**config.mk**
```make
export PLATFORM = ihp-sg13g2
export DESIGN_NAME = dffs_fifo
export DESIGN_NICKNAME = d
export VERILOG_FILES = /design/src/rtl/dffs_fifo_pkg.sv /design/src/rtl/dffs_fifo_ptr.sv /design/src/rtl/dffs_fifo.sv
export SDC_FILE = /design/constraint.sdc
export NUM_CORES = 1
export LEC_CHECK = 0
export BUFFER_PORTS_ARGS = -buffer_cell sg13g2_buf_2
export CAP_MARGIN = 15
export CORE_MARGIN = 24
export CORE_UTILIZATION = 50
export CTS_CLUSTER_DIAMETER = 40
export CTS_CLUSTER_SIZE = 4
export DETAILED_ROUTE_END_ITERATION = 8
export PLACE_DENSITY = 0.72
export SYNTH_ARGS = -nofsm -noshare
export SYNTH_HDL_FRONTEND = slang
export SYNTH_SLANG_ARGS = --single-unit
```
**constraint.sdc**
```tcl
create_clock -name CLK -period 1.4 [get_ports CLK]
set_input_delay 0.07 -clock CLK [delete_from_list [all_inputs] [get_ports CLK]]
set_output_delay 0.07 -clock CLK [all_outputs]
set_load 0.01 [all_outputs]
```
**src/rtl/dffs_fifo_pkg.sv**
```systemverilog
// Shared helpers for the dffs_fifo slice.
// Latency: n/a (compile-time helpers only).
// Backpressure: n/a.
package dffs_fifo_pkg;

    // Clamp helper used to keep derived widths legal for degenerate parameters.
    function automatic int max_i(input int a, input int b);
        return (a > b) ? a : b;
    endfunction

    function automatic int min_i(input int a, input int b);
        return (a < b) ? a : b;
    endfunction

endpackage

```
**src/rtl/dffs_fifo_ptr.sv**
```systemverilog
// Pointer, occupancy and flag tracking for dffs_fifo.
// Latency: flags and COUNT are registered from next-state pointers (update on the push/pop edge).
// Backpressure: none here; push/pop are already qualified by the top level.
module dffs_fifo_ptr
    import dffs_fifo_pkg::*;
#(
    parameter int SIZE = 2
) (
    input  logic            CLK,
    input  logic            RST,
    input  logic            FLUSH,
    input  logic            push,
    input  logic            pop,
    output logic [SIZE-1:0] waddr,
    output logic [SIZE-1:0] raddr,
    output logic [SIZE:0]   COUNT,
    output logic            FULL,
    output logic            EMPTY
);

    // Pointers carry one extra wrap bit so full and empty are distinguishable.
    localparam int PW = max_i(SIZE, 1) + 1;

    logic [PW-1:0] wptr, rptr;
    logic [PW-1:0] wptr_nxt, rptr_nxt;
    logic [SIZE:0] count_nxt;
    logic          full_nxt, empty_nxt;

    // Next-state pointers and count; flush wins over any concurrent push/pop.
    always_comb begin
        wptr_nxt  = wptr;
        rptr_nxt  = rptr;
        count_nxt = COUNT;
        if (FLUSH) begin
            wptr_nxt  = '0;
            rptr_nxt  = '0;
            count_nxt = '0;
        end else begin
            if (push) wptr_nxt = wptr + PW'(1);
            if (pop)  rptr_nxt = rptr + PW'(1);
            case ({push, pop})
                2'b10:   count_nxt = COUNT + (SIZE+1)'(1);
                2'b01:   count_nxt = COUNT - (SIZE+1)'(1);
                default: count_nxt = COUNT;
            endcase
        end
        empty_nxt = (wptr_nxt == rptr_nxt);
        full_nxt  = (wptr_nxt[PW-2:0] == rptr_nxt[PW-2:0]) &&
                    (wptr_nxt[PW-1] != rptr_nxt[PW-1]);
    end

    // State register; reset drops every queued word immediately.
    always_ff @(posedge CLK or negedge RST) begin
        if (!RST) begin
            wptr  <= '0;
            rptr  <= '0;
            COUNT <= '0;
            FULL  <= 1'b0;
            EMPTY <= 1'b1;
        end else begin
            wptr  <= wptr_nxt;
            rptr  <= rptr_nxt;
            COUNT <= count_nxt;
            FULL  <= full_nxt;
            EMPTY <= empty_nxt;
        end
    end

    assign waddr = wptr[SIZE-1:0];
    assign raddr = rptr[SIZE-1:0];

endmodule

```
**src/rtl/dffs_fifo.sv**
```systemverilog
// First-word-fall-through FIFO on a flop array; optional bypass via DFFS_FIFO_BYPASS_EN.
// Latency: 1 edge write-to-read (0 in bypass when empty and OREADY=1).
// Backpressure: IREADY = !FULL, a push is refused when full even with a concurrent pop.
module dffs_fifo
    import dffs_fifo_pkg::*;
#(
    parameter int SIZE = 2,
    parameter int WLEN = 32
) (
    input  logic            CLK,
    input  logic            RST,
    input  logic            FLUSH,
    input  logic            IVALID,
    output logic            IREADY,
    input  logic [WLEN-1:0] ID,
    output logic            OVALID,
    input  logic            OREADY,
    output logic [WLEN-1:0] OD,
    output logic [SIZE:0]   COUNT,
    output logic            FULL,
    output logic            EMPTY
);

    localparam int DEPTH = 2 ** SIZE;

    logic [WLEN-1:0] mem [DEPTH];
    logic [SIZE-1:0] waddr, raddr;
    logic            push, pop;

    assign IREADY = !FULL;

`ifdef DFFS_FIFO_BYPASS_EN
    logic pass_thru;
    // An empty FIFO with a ready consumer hands the input word straight across.
    assign pass_thru = EMPTY && IVALID && OREADY;
    assign OVALID    = EMPTY ? IVALID : 1'b1;
    assign OD        = EMPTY ? ID : mem[raddr];
    assign push      = IVALID && IREADY && !pass_thru;
    assign pop       = !EMPTY && OREADY;
`else
    assign OVALID = !EMPTY;
    assign OD     = mem[raddr];
    assign push   = IVALID && IREADY;
    assign pop    = OVALID && OREADY;
`endif

    // Storage is deliberately left unreset; flush and reset only move pointers.
    always_ff @(posedge CLK) begin
        if (push && !FLUSH) begin
            mem[waddr] <= ID;
        end
    end

    dffs_fifo_ptr #(.SIZE(SIZE)) u_ptr (
        .CLK   (CLK),
        .RST   (RST),
        .FLUSH (FLUSH),
        .push  (push),
        .pop   (pop),
        .waddr (waddr),
        .raddr (raddr),
        .COUNT (COUNT),
        .FULL  (FULL),
        .EMPTY (EMPTY)
    );

endmodule

```
==> results of run 1 <==
cells in the mapped netlist (2+ instances only):
cell and instances:
inv_1 3, mux2_1 124, and2_1 4, buf_2 11
nand3_1 2, a221oi_1 2, xnor2_1 6, dfrbpq_1 139
buf_8 9, nor2_1 13, mux2_2 4, nor2b_1 3
a22oi_1 2, nor3_2 2, buf_1 5, xor2_1 6
mux4_1 32
power breakdown:
group	switching, uW	total, uW	internal, uW
registers	405	7350	6940
logic	654	1900	1250
clock network	1420	4830	3410
total	2480	14100	11600
kinds of logic (layout without fill, tap and decap cells):
logic type / Yosys count / after routing / synth area share
other: 1 / 128 / 0.000642
xor gates and xnor gates: 12 / 12 / 0.0154
DFF: 139 / 139 / 0.602
AOI/OAI and AO/OA: 6 / 6 / 0.00609
and+or+nand+nor: 33 / 33 / 0.0286
buffers and inverters: 29 / 206 / 0.0335
muxes: 160 / 160 / 0.314
area by class of cell:
type / instances / area [sq um]
Inverter: 3 / 16.3
Clock inverter: 11 / 59.9
Timing Repair Buffer: 143 / 1640
Clock buffer: 49 / 1500
Sequential cell: 139 / 6810
Fill cell: 920 / 7070
Tie cell: 128 / 929
Multi-Input combinational cell: 211 / 4120
layer usage:
metal,share of wire,routed length [um],vias to the layer above
Metal1,-,-,2028
Metal2,0.56,10500,1688
Metal5,0,0,-
Metal3,0.44,8350,12
Metal4,0.0030,56,0
worst max-delay path, stage by stage (launching register included):
cell	delay, ps
dfrbpq_1	200
buf_4	140
buf_1	170
mux4_1	270
buf_2	90
placed cells by master, fill, tap and decap left out, types with 4 or more instances in the layout:
master and n:
dfrbpq_1 138, tiehi 128, mux2_1 124, buf_2 83
buf_8 38, dlygate4sd3_1 34, mux4_1 32, buf_16 16
inv_1 14, nor2_1 13, buf_1 12, buf_4 9
xor2_1 6, xnor2_1 6, and2_1 4, mux2_2 4
registers in the layout, indices dropped and copies added, names as in the netlist:
| register | count |
|---|---|
| u_ptr.FULL | 1 |
| u_ptr.EMPTY | 1 |
| u_ptr.wptr | 3 |
| u_ptr.rptr | 3 |
| mem | 128 |
| u_ptr.COUNT | 3 |
per-stage QoR:
stage,worst slack (ps),instance area [sq um],hold slack [ps],power (uW)
floorplan,318,12200,167,8570
global placement,203,12900,284,9180
detailed placement,192,12900,289,9250
CTS,20.2,15100,13.6,14200
global route,11.4,15100,16.8,14600
finish,95.8,15100,37.6,14100
what timing repair did:
item	4_1_cts	5_1_grt
endpoints found under the setup margin	20	12
cloned	0	0
setup buffers	0	0
resized for setup	5	3
endpoints found under the hold margin	133	1
hold buffers	33	1
how the worst min path moves through the flow:
stage	startpoint	end	slack, ps	cells past startpoint
after floorplan	RST	u_ptr.COUNT[0]$_DFFE_PN0P_	170	0
after global placement	ID[24]	mem[1][24]$_DFFE_PP_	280	2
after detailed placement	ID[19]	mem[1][19]$_DFFE_PP_	290	2
after CTS	IVALID	u_ptr.wptr[0]$_DFF_PN0_	10	4
after global routing	FLUSH	mem[1][23]$_DFFE_PP_	20	3
final	FLUSH	mem[1][23]$_DFFE_PP_	40	3
==> summary.md, run 1 <==
| Metric | Value |
|---|---|
| Synth cell types | `30` |
| R2R Path End | `mem[3][0]$_DFFE_PP_` |
| Clock Tree Buf Depth | `3` |
| Primary FF master, synth | `dfrbpq_1` |
| Nets | `712` |
| Global-route wire length before repair | `29.7 mm` |
| Well Taps | `0` |
| Final min period | `1300 ps` |
| IO Pins | `76` |
| Number of CTS-inserted buffers | `49` |
| Crit Path Class | `reg2out` |
| Peak supply drop | `27,600 uV` |
| P_leak | `0.582 uW` |
| Placed cell count | `590` |
| ANT nets after route | `0` |
| Actual slew at the worst max-slew pin | `250 ps` |
| RR Startpoint | `u_ptr.FULL$_DFF_PN0_` |
| PortBufs | `75` |
| Antenna cells | `0` |
| Top cell type's share of synthesized area | `0.602` |
| Period utilization | `0.932` |
| Final setup fails | `0` |
| Syn Inst Count | `380` |
| Busiest grt layer | `Metal2` |
| Metal3 usage in global routing | `0.108` |
| Headroom to the max-slew limit | `0.900` |
| Clock edge transition at the registers on the reported setup and hold paths | `20 ps` |
| Vias per inst | `5.45` |
| Routability cong. | `0.508` |
| DIE HEIGHT | `198 um` |
| Run status | `finished with violations` |
| Warnings from Yosys | `1` |
| Maxcap violations | `0` |
| Largest net degree at the start of global routing | `17` |
| Fmax | `0.767 GHz` |
| Setup TNS | `0 ps` |
| Core Region | `0.0221 sq mm` |
| R2R cell count | `6` |
| Setup crit end kind | `primary output` |
| Share of cells above drive strength 1 | `0.230` |
| Startpoint Class | `register` |
| CP arrival | `1230 ps` |
| Residual DRC | `0` |
| Total track usage | `0.0675` |
| Yosys top cell by area | `dfrbpq_1` |
| Synth Register Bits | `139` |
| Die width | `198 um` |
| Final Util | `0.681` |
| Max Fanout on Critical Path | `7` |
| Initial Utilization | `0.511` |
| Full die area | `0.0394 sq mm` |
| Max-fanout violation count | `1` |
| Reg-to-reg slack, setup | `190 ps` |
| Final global-route overflow total | `0` |
| Syn Area/Cell | `29.8 sq um` |
| Post-DP HPWL | `13.9 mm` |
| Fin. Hold Viols | `0` |
| Layout Cells excl Fill | `684` |
| Max Slew Vio Count | `0` |
| Sequential area share after synthesis | `0.602` |
| DR vias | `3,728` |
| Grt Metal2 use | `0.168` |
| Setup Skew | `4.99 ps` |
| Detailed Route WL | `19.0 mm` |
| WL/cell | `27.7 um` |
| Rows | `39` |
| HP Class | `in2reg` |
| Critical path origin | `u_ptr.rptr[0]$_DFF_PN0_` |
| RSZ-0062 raised after global routing | `false` |
| Initial antenna violation count | `0` |
| Synth top area cells | `dfrbpq_1 (60%), mux2_1 (20%), mux4_1 (11%)` |
| CTS tree | `built` |
| Cell Area, Synth | `0.0113 sq mm` |
| Depth of the CTS H-tree | `5` |
| Root Driver | `buf_8` |
| Crit path to | `OD[0]` |
| Power per cell area | `934 mW/mm^2` |
| Required time of the critical path | `1330 ps` |
| Metal4 usage | `0` |
| Layout area overhead | `33.3%` |
| Vias in the first global route | `4,299` |
| Worst skew pair latency | `370 ps` |
| Iter 0 DRT Violations | `156` |
| Violated checks | `fanout limit` |
| CTS Sinks | `139` |
| First-pass detailed-route iteration total | `4` |
Note: power is estimated with default switching activity, not from simulation.
==> run 2, diff against run 1 <==
- CORE_UTILIZATION: 50 -> 45
- PLACE_DENSITY: 0.72 -> 0.66
- clock period: 1.4 -> 1.69 ns (I/O delays scaled with it)
==> run 2 against run 1 <==
The run still ends with fanout limit unresolved; critical path depth shrank 1; clock power is 17% lower; routed wire length is 2.8% higher; worst setup slack better by 25 ps; die area grew 8.4%; final cell count is 0.15% higher; sequential share of layout area up 0.43 points; clock skew hardly changed; global-route usage decreased by 0.39 points; sequential cell count did not move; combinational power is 18% lower; register-to-register slack improved by 200 ps; largest cell class unchanged.
==> summary.md, run 2 (synthesized netlist as in run 1, its figures left out) <==
| Metric | Value |
|---|---|
| Run status | `finished with violations` |
| Violated checks | `fanout limit` |
| Critical Path Slowest Stage Cell | `buf_1` |
| Setup crit end kind | `primary output` |
| Depth of the CTS H-tree | `5` |
| Core Region | `0.0245 sq mm` |
| RSZ-0062 raised after global routing | `false` |
| Final global-route overflow total | `0` |
| Largest net degree at the start of global routing | `17` |
| Pre-CTS WS | `357 ps` |
| CTS Sinks | `139` |
| Metal2 Wirelength | `11.0 mm` |
| Fin. Hold Viols | `0` |
| Cell Chain, Critical Path | `buf_1 -> mux4_1 -> buf_2` |
| Actual slew at the worst max-slew pin | `433 ps` |
| Worst skew pair latency | `370 ps` |
| Maxcap violations | `0` |
| Share of cells above drive strength 1 | `0.210` |
| Detailed Route WL | `19.5 mm` |
| Initial antenna violation count | `0` |
| Clock edge transition at the registers on the reported setup and hold paths | `20 ps` |
| Number of cells on the critical path | `3` |
| Metal3 usage in global routing | `0.101` |
| Critical path origin | `u_ptr.rptr[0]$_DFF_PN0_` |
| Slowest stage delay, CP | `390 ps` |
| Post-cts sizing count | `0` |
| CP Buf/Inv Count | `2` |
| Layout area overhead | `32.0%` |
| WL/cell | `28.4 um` |
| CP arrival | `1480 ps` |
| Metal4 usage | `0` |
| Iter 0 DRT Violations | `124` |
| Crit Path Class | `reg2out` |
| Global-route wire length before repair | `30.2 mm` |
| Die width | `207 um` |
| Full die area | `0.0427 sq mm` |
| HP Start | `IVALID` |
| CTS tree | `built` |
| Peak supply drop | `4890 uV` |
| Setup TNS | `0 ps` |
| Max Slew Vio Count | `0` |
| Clock Tree Buf Depth | `3` |
| Well Taps | `0` |
| DR vias | `3,723` |
| R2R cell count | `6` |
| Total track usage | `0.0636` |
| First-pass detailed-route iteration total | `4` |
| Metal4 WL | `92 um` |
| Grt Metal2 use | `0.160` |
| Startpoint Class | `register` |
| Root Driver | `buf_8` |
| Antenna cells | `0` |
| DIE HEIGHT | `207 um` |
| Power per cell area | `780 mW/mm^2` |
| RR Startpoint | `u_ptr.FULL$_DFF_PN0_` |
| Max-fanout violation count | `1` |
| ANT nets after route | `0` |
| DR WL Metal3 | `8.41 mm` |
| Register with the most flip-flops | `mem` |
| Final setup margin | `121 ps` |
| WHS Path Cells | `4` |
| WHS Endpoint | `u_ptr.wptr[0]$_DFF_PN0_` |
| Initial Utilization | `0.461` |
| R2R Path End | `mem[1][28]$_DFFE_PP_` |
| Headroom to the max-slew limit | `0.827` |
| Required time of the critical path | `1610 ps` |
| Critical path's top delay family | `buffers and inverters` |
| Reg-to-reg slack, setup | `390 ps` |
| Residual DRC | `0` |
| IO Pins | `76` |
| PortBufs | `75` |
| Rows | `41` |
| P_leak | `0.726 uW` |
| Setup Skew | `5.27 ps` |
| Max reg flops | `128` |
| Nets | `713` |
| Number of CTS-inserted buffers | `49` |
| Routability cong. | `0.523` |
| Final setup fails | `0` |
| Most common cell after layout, fill and taps aside | `dfrbpq_1` |
| Fmax | `0.637 GHz` |
| Vias per inst | `5.44` |
| Post-DP HPWL | `14.1 mm` |
| Most frequent cells in the layout | `dfrbpq_1 (139), tiehi (128), mux2_1 (124)` |
| Final min period | `1570 ps` |
| Vias in the first global route | `4,261` |
| Busiest grt layer | `Metal2` |
| HP Class | `in2reg` |
| Max Fanout on Critical Path | `8` |
| Period utilization | `0.929` |
| Fill cells | `1,164` |
==> run 2: cell types whose count changed in the layout (fill, tap and decap cells not counted) <==
cell           change
dfrbpq_1           +1
buf_8              -5
buf_4              -9
buf_2              +2
dlygate4sd3_1      -1
dfrbpq_2           -1
buf_1             +14
==> run 2: routing by layer <==
layer   vias to the layer above  share of wire
Metal1                     2019              -
Metal2                     1691           0.56
Metal5                        -              0
Metal4                        0         0.0047
Metal3                       13           0.43
==> run 2: report_power, final <==
part | internal (uW) | switching [uW] | total [uW]
Clock | 2820 | 1190 | 4010
Combinational | 1010 | 536 | 1550
Sequential | 5750 | 343 | 6090
==> run 2: final cells by class <==
class	instances	area [sq um]	area share
multi-input cells	211	4120	0.276
inverters	3	16.3	0.00109
repair buffers	144	1500	0.100
flip-flops and latches	139	6810	0.456
tie cells	128	929	0.0622
clock buffers	49	1500	0.101
clock inverters	11	59.9	0.00401
==> run 2: worst min-delay path: stages <==
cell and delay [ps]:
buf_2 70, nor2b_2 110, xnor2_1 80, nor2_1 30
==> run 2: worst max path at each step <==
stage	slack, ps	endpoint
after global placement	370	mem[2][27]$_DFFE_PP_
after floorplan	610	mem[0][0]$_DFFE_PP_
final	120	OD[0]
after CTS	80	OD[2]
after global routing	10	OD[2]
after detailed placement	360	mem[2][8]$_DFFE_PP_
==> run 2: repair_timing <==
item / in CTS / in global routing
hold buffers: 33 / 0
setup buffers: 0 / 0
endpoints found under the setup margin: 0 / 0
hold endpoints to repair: 131 / 0
==> run 2: stage by stage <==
step	hold WS (ps)	area [sq um]	cells	utilization	power, uW
6_report	40.5	14900	685	0.608	11700
4_1_cts	22.1	14900	685	0.608	11700
3_5_place_dp	296	12800	592	0.523	7650
2_1_floorplan	182	12200	507	-	7100
5_1_grt	40.0	14900	685	0.608	12100
3_3_place_gp	291	12800	592	0.523	7610
